## config.mk

```make
export PLATFORM = ihp-sg13g2
export DESIGN_NAME = c8_count_stage
export DESIGN_NICKNAME = d
export VERILOG_FILES = /design/src/rtl/c8_count_stage.sv
export SDC_FILE = /design/constraint.sdc
export NUM_CORES = 1
export LEC_CHECK = 0
export BUFFER_PORTS_ARGS = -buffer_cell sg13g2_buf_4
export CAP_MARGIN = 25
export CELL_PAD_IN_SITES_DETAIL_PLACEMENT = 1
export CELL_PAD_IN_SITES_GLOBAL_PLACEMENT = 1
export CORE_ASPECT_RATIO = 0.7
export CORE_UTILIZATION = 30
export CTS_CLUSTER_SIZE = 7
export DETAILED_ROUTE_END_ITERATION = 8
export GPL_TIMING_DRIVEN = 0
export MAX_ROUTING_LAYER = Metal4
export PLACE_DENSITY_LB_ADDON = 0.25
export SYNTH_ARGS = -nofsm -noshare
export SYNTH_HDL_FRONTEND = slang
export SYNTH_SLANG_ARGS = --single-unit
```

## constraint.sdc

```tcl
create_clock -name clk -period 1.3 [get_ports clk]
set_input_delay 0.13 -clock clk [delete_from_list [all_inputs] [get_ports clk]]
set_output_delay 0.13 -clock clk [all_outputs]
set_load 0.05 [all_outputs]
```

## src/rtl/c8_count_stage.sv

```systemverilog
// rtl/c8_count_stage.sv - c8 counter register with 2-entry output queue (optional C8_SAT_EN: saturating count)
module c8_count_stage #(
  parameter int W     = 8,
  parameter int DEPTH = 2
) (
  input  logic         clk,
  input  logic         rst_n,
  input  logic         in_valid,
  output logic         in_ready,
  input  logic [1:0]   in_op,
  input  logic [W-1:0] in_data_a,
  input  logic [W-1:0] in_data_b,
  output logic [W-1:0] cnt_q,
  output logic         out_valid,
  input  logic         out_ready,
  output logic [W-1:0] out_count,
  output logic         out_tc,
  output logic         ovf_sticky,
  output logic [1:0]   fsm_state
);

  typedef enum logic [1:0] {
    IDLE  = 2'd0,
    RUN   = 2'd1,
    STALL = 2'd2
  } state_t;

  localparam logic [1:0]   FULL = 2'(DEPTH);
  localparam logic [W-1:0] ONES = {W{1'b1}};

  logic [W-1:0] cnt_d;
  logic [1:0]   occ_q, occ_d;
  logic [W-1:0] head_cnt_q, head_cnt_d, tail_cnt_q, tail_cnt_d;
  logic         head_tc_q, head_tc_d, tail_tc_q, tail_tc_d;
  logic         ovf_q, ovf_d;
  state_t       state_q, state_d;

  logic         accept, pop, is_load;
  logic [W-1:0] res_cnt;
  logic         res_tc;

  assign in_ready   = (occ_q != FULL);
  assign out_valid  = (occ_q != 2'd0);
  assign out_count  = head_cnt_q;
  assign out_tc     = head_tc_q;
  assign ovf_sticky = ovf_q;
  assign fsm_state  = state_q;

  // Command decode: the c8 operation result and its terminal-count flag
  always_comb begin
    res_cnt = cnt_q;
    res_tc  = 1'b0;
    is_load = 1'b0;
    case (in_op)
      2'b01: begin res_cnt = in_data_a; is_load = 1'b1; end
      2'b10: begin res_cnt = in_data_b; is_load = 1'b1; end
      2'b11: begin
        if (cnt_q == ONES) begin
          res_tc = 1'b1;
`ifdef C8_SAT_EN
          res_cnt = ONES;
`else
          res_cnt = '0;
`endif
        end else begin
          res_cnt = cnt_q + W'(1);
        end
      end
      default: ;
    endcase
  end

  // Counter, sticky overflow and queue next-state; the head register keeps its
  // last value once the queue drains
  always_comb begin
    accept     = in_valid && in_ready;
    pop        = out_valid && out_ready;
    cnt_d      = accept ? res_cnt : cnt_q;
    ovf_d      = ovf_q;
    occ_d      = occ_q;
    head_cnt_d = head_cnt_q;
    head_tc_d  = head_tc_q;
    tail_cnt_d = tail_cnt_q;
    tail_tc_d  = tail_tc_q;
    if (accept) begin
      if (is_load) ovf_d = 1'b0;
      else if (res_tc) ovf_d = 1'b1;
    end
    case ({accept, pop})
      2'b10: begin
        occ_d = occ_q + 2'd1;
        if (occ_q == 2'd0) begin
          head_cnt_d = res_cnt;
          head_tc_d  = res_tc;
        end else begin
          tail_cnt_d = res_cnt;
          tail_tc_d  = res_tc;
        end
      end
      2'b01: begin
        occ_d = occ_q - 2'd1;
        if (occ_q == FULL) begin
          head_cnt_d = tail_cnt_q;
          head_tc_d  = tail_tc_q;
        end
      end
      2'b11: begin
        // only reachable with one entry: the new result replaces the popped head
        head_cnt_d = res_cnt;
        head_tc_d  = res_tc;
      end
      default: ;
    endcase
  end

  // Debug FSM next-state: tracks idle / streaming / back-pressured
  always_comb begin
    state_d = state_q;
    case (state_q)
      IDLE:    if (accept) state_d = (occ_d == FULL) ? STALL : RUN;
      RUN: begin
        if (occ_d == FULL) state_d = STALL;
        else if (occ_d == 2'd0 && !accept) state_d = IDLE;
      end
      STALL:   if (pop) state_d = RUN;
      default: state_d = IDLE;
    endcase
  end

  // State registers with synchronous active-low reset
  always_ff @(posedge clk) begin
    if (!rst_n) begin
      cnt_q      <= '0;
      occ_q      <= 2'd0;
      head_cnt_q <= '0;
      head_tc_q  <= 1'b0;
      tail_cnt_q <= '0;
      tail_tc_q  <= 1'b0;
      ovf_q      <= 1'b0;
      state_q    <= IDLE;
    end else begin
      cnt_q      <= cnt_d;
      occ_q      <= occ_d;
      head_cnt_q <= head_cnt_d;
      head_tc_q  <= head_tc_d;
      tail_cnt_q <= tail_cnt_d;
      tail_tc_q  <= tail_tc_d;
      ovf_q      <= ovf_d;
      state_q    <= state_d;
    end
  end

endmodule

```

==> results.py, run 1 <==
metrics = {
    "outcome": {
        "status": "finished clean",
    },
    "floorplanning": {
        "taps": 0,
        "die_h_microns": 127,
        "dieArea_sq_mm": 0.0212,
        "dieWidth_microns": 167,
        "core_area_sq_mm": 0.0114,
        "core.rowCount": 23,
        "start_util_pct": 31.9,
        "ios": 44,
    },
    "power_and_ir_drop": {
        "p_per_area_mw_per_mm2": 483,
        "switching_share_pct": 23.0,
        "p_int_uw": 1810,
        "power_leakage_uw": 0.400,
        "switchingPower_uw": 542,
        "peakVddDrop_mv": 6.11,
        "p_seq_share_pct": 59.1,
        "pwr-share-comb_pct": 20.3,
        "clock_power_share_pct": 20.6,
    },
    "synthesis": {
        "syn_inst": 251,
        "ys_types": 33,
        "synth_top_cell_area_share_pct": 41.8,
        "yosysWarnings": 1,
        "postSynthAreaPerCell_sq_um": 14.5,
        "ys_ff_latch": 31,
        "synth_area_leader_cell": "dfrbpq_1",
        "synthFlopType": "dfrbpq_1",
        "yosys-top-cells-area": "dfrbpq_1 (42%), a21oi_1 (8.0%), o21ai_1 (7.0%)",
        "yosysSeqAreaShare_pct": 41.8,
        "syn_area_sq_mm": 0.00363,
    },
    "finish": {
        "mostFrequentLayoutCells": "buf_4 (53), tiehi (31), buf_1 (30), a21oi_1 (30)",
        "syn_to_final_growth_pct": 34.2,
        "drive_gt1_share_pct": 22.2,
        "fin_cells": 361,
        "layout_commonest_cell": "buf_4",
        "nets": 384,
        "regArea_sq_mm": 0.00152,
        "antenna_cells": 0,
        "multi_input_area_sq_mm": 0.00185,
        "fillCellCount": 846,
    },
    "setup_path": {
        "cp.arrival_ns": 1.31,
        "cp-start-kind": "flip-flop",
        "r2r_setup_slack_ns": 0.09,
        "crit_required_ns": 1.40,
        "cp-end-kind": "flip-flop",
        "cp_max_fo": 8,
        "crit_end": "out_count[5]",
        "reg2reg_depth": 8,
        "crit_type": "flip-flop to flip-flop",
        "timing.rr.start": "cnt_q[0]",
        "startpoint": "cnt_q[0]",
        "rr_endpoint": "out_count[5]",
    },
    "route": {
        "drtAntennaViolNets": 0,
        "dr.pass1.iters": 4,
        "remaining_drc_errors": 0,
        "drtIter0Drc": 90,
        "vias_per_cell": 5.68,
        "wl_per_cell_microns": 26.5,
        "drt-total-wl_mm": 9.58,
        "vias": 2049,
    },
    "worst_hold_path": {
        "hold_path_class": "input pin to flip-flop",
    },
    "clocking": {
        "cts-htree-levels": 3,
        "cts.sinks": 31,
        "max-clock-path-buffers": 2,
        "cts_tree": "built",
        "holdBufCountCts": 0,
        "cts_inserted_buffers": 9,
        "cts.clk_slew.worst_paths_ns": 0.04,
        "clk_latency_ns": 0.22,
        "root_buffer": "buf_4",
    },
    "global_routing": {
        "grt_pass1_wl_mm": 14.9,
        "antenna_found_initial": 0,
        "grt_max_degree": 9,
        "grt_usage_pct": 8.92,
        "grt_pass1_vias": 2289,
        "overflow": 0,
    },
    "timing": {
        "fin_crit_ns": 1.21,
        "drv_fanout": 0,
        "worst_slew_pin_slew_ns": 0.257,
        "setup_viol": 0,
        "finalHoldViolCount": 0,
        "slew_viol_final": 0,
        "period_share_pct": 93.2,
        "max_freq_mhz": 825,
        "relSlewSlack_pct": 89.8,
        "setup-tns-final_ns": 0,
        "fin_worst_skew_ns": 0.00381,
    },
    "placed_design": {
        "dp_cells": 339,
        "dp_hpwl_mm": 7.69,
        "gp_congestion": 0.635,
        "port_buffers": 40,
    },
    "job": {
        "max-cap-violations": 0,
    },
}
==> power by group through the flow <==
stage	Sequential [uW]	Clock [uW]	Combinational, uW
final	1390	487	477
after global routing	1400	549	521
after CTS	1390	503	463
after detailed placement	1410	0	458
after global placement	1410	0	433
after floorplan	1480	0	203
==> Yosys cell counts, types with 2 or more instances <==
cell type and instances:
a21o_1 5, a21oi_1 32, a221oi_1 6, a22oi_1 5, and2_1 8, and3_1 2
buf_1 9, buf_2 4, buf_4 2, buf_8 3, dfrbpq_1 31, inv_1 12
mux4_1 2, nand2_1 24, nand2_2 2, nand2b_1 10, nand3_1 21, nand3b_1 2
nand4_1 6, nor2_1 13, nor2b_1 6, nor3_1 3, o21ai_1 28, or2_1 5
xnor2_1 2
==> metrics by stage <==
step | cell area [sq um] | hold WS, ns | worst slack [ns] | total power [uW] | utilization [%]
3_3_place_gp | 4430 | 0.282 | 0.0330 | 1840 | 38.9
2_1_floorplan | 3850 | 0.274 | 0.0683 | 1680 | -
5_1_grt | 4880 | 0.0731 | -0.00370 | 2470 | 42.8
6_report | 4880 | 0.0887 | 0.0886 | 2360 | 42.8
4_1_cts | 4750 | 0.0781 | 0.00301 | 2360 | 41.7
3_5_place_dp | 4560 | 0.287 | -0.207 | 1860 | 40.0
==> flip-flops by register name (all words and copies together) (netlist names) <==
name and flops:
occ_q 2, out_count 8, ovf_sticky 1, cnt_q 8, out_tc 1, fsm_state 2
tail_tc_q 1, tail_cnt_q 8
==> critical path: stages (launching register included) <==
cell,delay [ns]
dfrbpq_2,0.20
buf_8,0.08
buf_16,0.07
and4_2,0.17
nand3_1,0.09
a221oi_1,0.20
buf_2,0.14
and2_1,0.09
o21ai_1,0.06
==> per-layer routing <==
metal / global-route usage (%) / routed length, microns
Metal2: 14.3 / 4670
Metal4: 0 / 63
Metal5: - / 0
Metal3: 11.5 / 4850
==> logic make-up after synthesis <==
| group | Yosys count | share of synthesized area (%) |
|---|---|---|
| AND/OR/NAND/NOR | 106 | 26.0 |
| XOR/XNOR | 3 | 1.20 |
| buffers and inverters | 31 | 7.54 |
| other | 1 | 0.200 |
| flip-flops | 31 | 41.8 |
| AO/OA/AOI/OAI | 76 | 20.6 |
| multiplexers | 3 | 2.60 |
==> worst min path at each step <==
stage / cells past startpoint / to / from / slack, ns
6_report: 3 / out_count[0] / rst_n / 0.09
5_1_grt: 3 / out_count[0] / rst_n / 0.07
4_1_cts: 3 / out_count[0] / rst_n / 0.08
3_5_place_dp: 2 / out_count[0] / out_count[0] / 0.29
3_3_place_gp: 2 / out_count[0] / out_count[0] / 0.28
2_1_floorplan: 2 / tail_tc_q / tail_tc_q / 0.27
==> final cells by class <==
| cell class | instances | share of cell area, % |
|---|---|---|
| repair buffers | 71 | 17.8 |
| clock buffers | 9 | 2.68 |
| plain buffers | 17 | 3.98 |
| multi-input cells | 188 | 38.0 |
| clock inverters | 1 | 0.112 |
| inverters | 13 | 1.49 |
| tie cells | 31 | 4.61 |
| flip-flops and latches | 31 | 31.3 |
==> repair_timing <==
action	4_1_cts	5_1_grt
gates resized for setup	4	14
hold endpoints to repair	0	0
setup endpoints to repair	15	21
setup buffers	5	8
pin swaps	5	4
Power figures use the tool's default switching activity.
==> inputs of run 2 (changes only) <==
--- a/config.mk
+++ b/config.mk
@@ -5,7 +5,7 @@
 export SDC_FILE = /design/constraint.sdc
 export NUM_CORES = 1
 export LEC_CHECK = 0
-export BUFFER_PORTS_ARGS = -buffer_cell sg13g2_buf_4
+export BUFFER_PORTS_ARGS = -buffer_cell sg13g2_buf_1
 export CAP_MARGIN = 25
 export CELL_PAD_IN_SITES_DETAIL_PLACEMENT = 1
 export CELL_PAD_IN_SITES_GLOBAL_PLACEMENT = 1
==> constraint.sdc (replaced) <==
create_clock -name clk -period 1.3 [get_ports clk]
set_input_delay 0.13 -clock clk [delete_from_list [all_inputs] [get_ports clk]]
set_output_delay 0.13 -clock clk [all_outputs]
set_load 0.01 [all_outputs]
==> run 2 against run 1 <==
Against the previous run: count of clock-buffer cells in the layout is the same; critical path depth fell by 2; first-iteration DRC count down 2.2%; flip-flop and latch count is the same; maximum frequency rose by 0.12%; non-clock buffer count decreased by 3; register-to-register slack is essentially flat; sequential power hardly changed.
==> results.py, run 2 (synthesis results as in run 1) <==
metrics = {
    "setup_path": {
        "r2r_setup_slack_ns": 0.09,
        "crit_type": "flip-flop to flip-flop",
        "crit_required_ns": 1.40,
        "cp-start-kind": "flip-flop",
        "cp-end-kind": "flip-flop",
        "cp_max_fo": 8,
        "cp.arrival_ns": 1.31,
        "reg2reg_depth": 6,
    },
    "clocking": {
        "max-clock-path-buffers": 2,
        "clk_latency_ns": 0.23,
        "cts-htree-levels": 3,
        "cts_inserted_buffers": 9,
        "cts.clk_slew.worst_paths_ns": 0.04,
        "root_buffer": "buf_4",
        "cts_tree": "built",
        "cts.sinks": 31,
    },
    "floorplanning": {
        "die_h_microns": 127,
        "taps": 0,
        "ios": 44,
        "core.rowCount": 23,
        "core_area_sq_mm": 0.0114,
        "dieArea_sq_mm": 0.0212,
        "dieWidth_microns": 167,
        "start_util_pct": 31.9,
    },
    "global_routing": {
        "grt_busiest_layer": "Metal2",
        "antenna_found_initial": 0,
        "grt_pass1_wl_mm": 14.9,
        "grt_use_metal2_pct": 14.4,
        "use_metal3_pct": 11.5,
        "grt_pass1_vias": 2240,
        "grt.metal4_usage_pct": 0,
        "grt_usage_pct": 8.97,
        "grt_max_degree": 9,
        "overflow": 0,
    },
    "timing": {
        "finalHoldViolCount": 0,
        "worst_slew_pin_slew_ns": 0.253,
        "period_share_pct": 93.1,
        "drv_fanout": 0,
        "slew_viol_final": 0,
        "setup_viol": 0,
        "fin_crit_ns": 1.21,
        "max_freq_mhz": 827,
        "relSlewSlack_pct": 89.9,
        "holdWs_ns": 0.0845,
        "fin_worst_skew_ns": 0.00683,
        "rsz0062_at_grt": "false",
    },
    "route": {
        "drtAntennaViolNets": 0,
        "remaining_drc_errors": 0,
        "dr.pass1.iters": 5,
        "vias": 2073,
        "wl_per_cell_microns": 26.7,
        "drt-total-wl_mm": 9.57,
        "drtIter0Drc": 88,
        "vias_per_cell": 5.79,
    },
    "worst_hold_path": {
        "min_path_cells": 3,
        "hold_path_class": "input pin to flip-flop",
    },
    "finish": {
        "syn_to_final_growth_pct": 25.2,
        "layout_commonest_cell": "buf_1",
        "regArea_sq_mm": 0.00152,
        "drive_gt1_share_pct": 11.5,
        "antenna_cells": 0,
        "final_util_pct": 39.9,
        "multi_input_area_sq_mm": 0.00186,
        "mostFrequentLayoutCells": "buf_1 (67), tiehi (31), a21oi_1 (29), dfrbpq_1 (29), o21ai_1 (28)",
        "fillCellCount": 857,
        "nets": 381,
    },
    "power_and_ir_drop": {
        "switchingPower_uw": 476,
        "peakVddDrop_mv": 5.10,
        "switching_share_pct": 21.3,
        "p_int_uw": 1760,
        "pwr-share-comb_pct": 15.8,
        "p_per_area_mw_per_mm2": 492,
        "p_seq_share_pct": 62.2,
        "clock_power_share_pct": 22.0,
        "power_leakage_uw": 0.408,
    },
    "placed_design": {
        "dp_hpwl_mm": 7.68,
        "port_buffers": 40,
        "gp_congestion": 0.640,
    },
    "job": {
        "max-cap-violations": 0,
    },
    "outcome": {
        "status": "finished clean",
    },
}
-- run 2: worst max-delay path: stages, from the launching register on --
cell	delay (ns)
dfrbpq_1	0.19
buf_1	0.17
nand3_1	0.17
nor3_2	0.23
a21oi_1	0.12
a22oi_1	0.13
a21oi_1	0.08
-- run 2: layer usage --
layer / wire, microns / up-vias
Metal3: 4840 / 26
Metal1: - / 1093
Metal4: 120 / 0
Metal5: 0 / -
Metal2: 4610 / 954
-- run 2: final cells by class --
cell class | count | share of cell area, %
multi-input combinational | 188 | 41.0
sequential | 31 | 33.5
timing repair buffer | 68 | 11.8
tie | 31 | 4.95
buffer | 17 | 4.27
clock buffer | 9 | 2.87
inverter | 13 | 1.60
clock inverter | 1 | 0.120
-- run 2: path summary, 6_finish.rpt --
| path | start | end |
|---|---|---|
| hold / removal | rst_n | out_count[0] |
| hold reg to reg | out_count[5] | out_count[5] |
| setup / recovery | cnt_q[4] | out_count[6] |
| setup reg to reg | cnt_q[4] | out_count[6] |
-- run 2: per-stage QoR --
step / cell area (sq um) / std cells / setup slack [ns] / total power, uW / TNS, ns
floorplan: 3850 / 281 / 0.237 / 1610 / 0
global placement: 4140 / 321 / -0.00192 / 1720 / -0.00192
detailed placement: 4270 / 339 / -0.195 / 1740 / -2.56
CTS: 4450 / 352 / -0.00317 / 2240 / -0.00317
global route: 4550 / 358 / 0.00276 / 2340 / 0
finish: 4550 / 358 / 0.0901 / 2240 / 0
-- run 2: power groups by stage --
stage / registers [uW] / clock network (uW) / logic (uW)
final: 1390 / 493 / 354
after global routing: 1400 / 553 / 396
after CTS: 1390 / 511 / 342
after detailed placement: 1400 / 0 / 335
after global placement: 1410 / 0 / 311
after floorplan: 1410 / 0 / 197
-- run 2: what timing repair did --
action	4_1_cts	5_1_grt
setup buffers	3	7
pin swaps	2	7
hold buffers	0	0
gates resized for setup	5	12
setup endpoints to repair	16	21
endpoints found under the hold margin	0	0
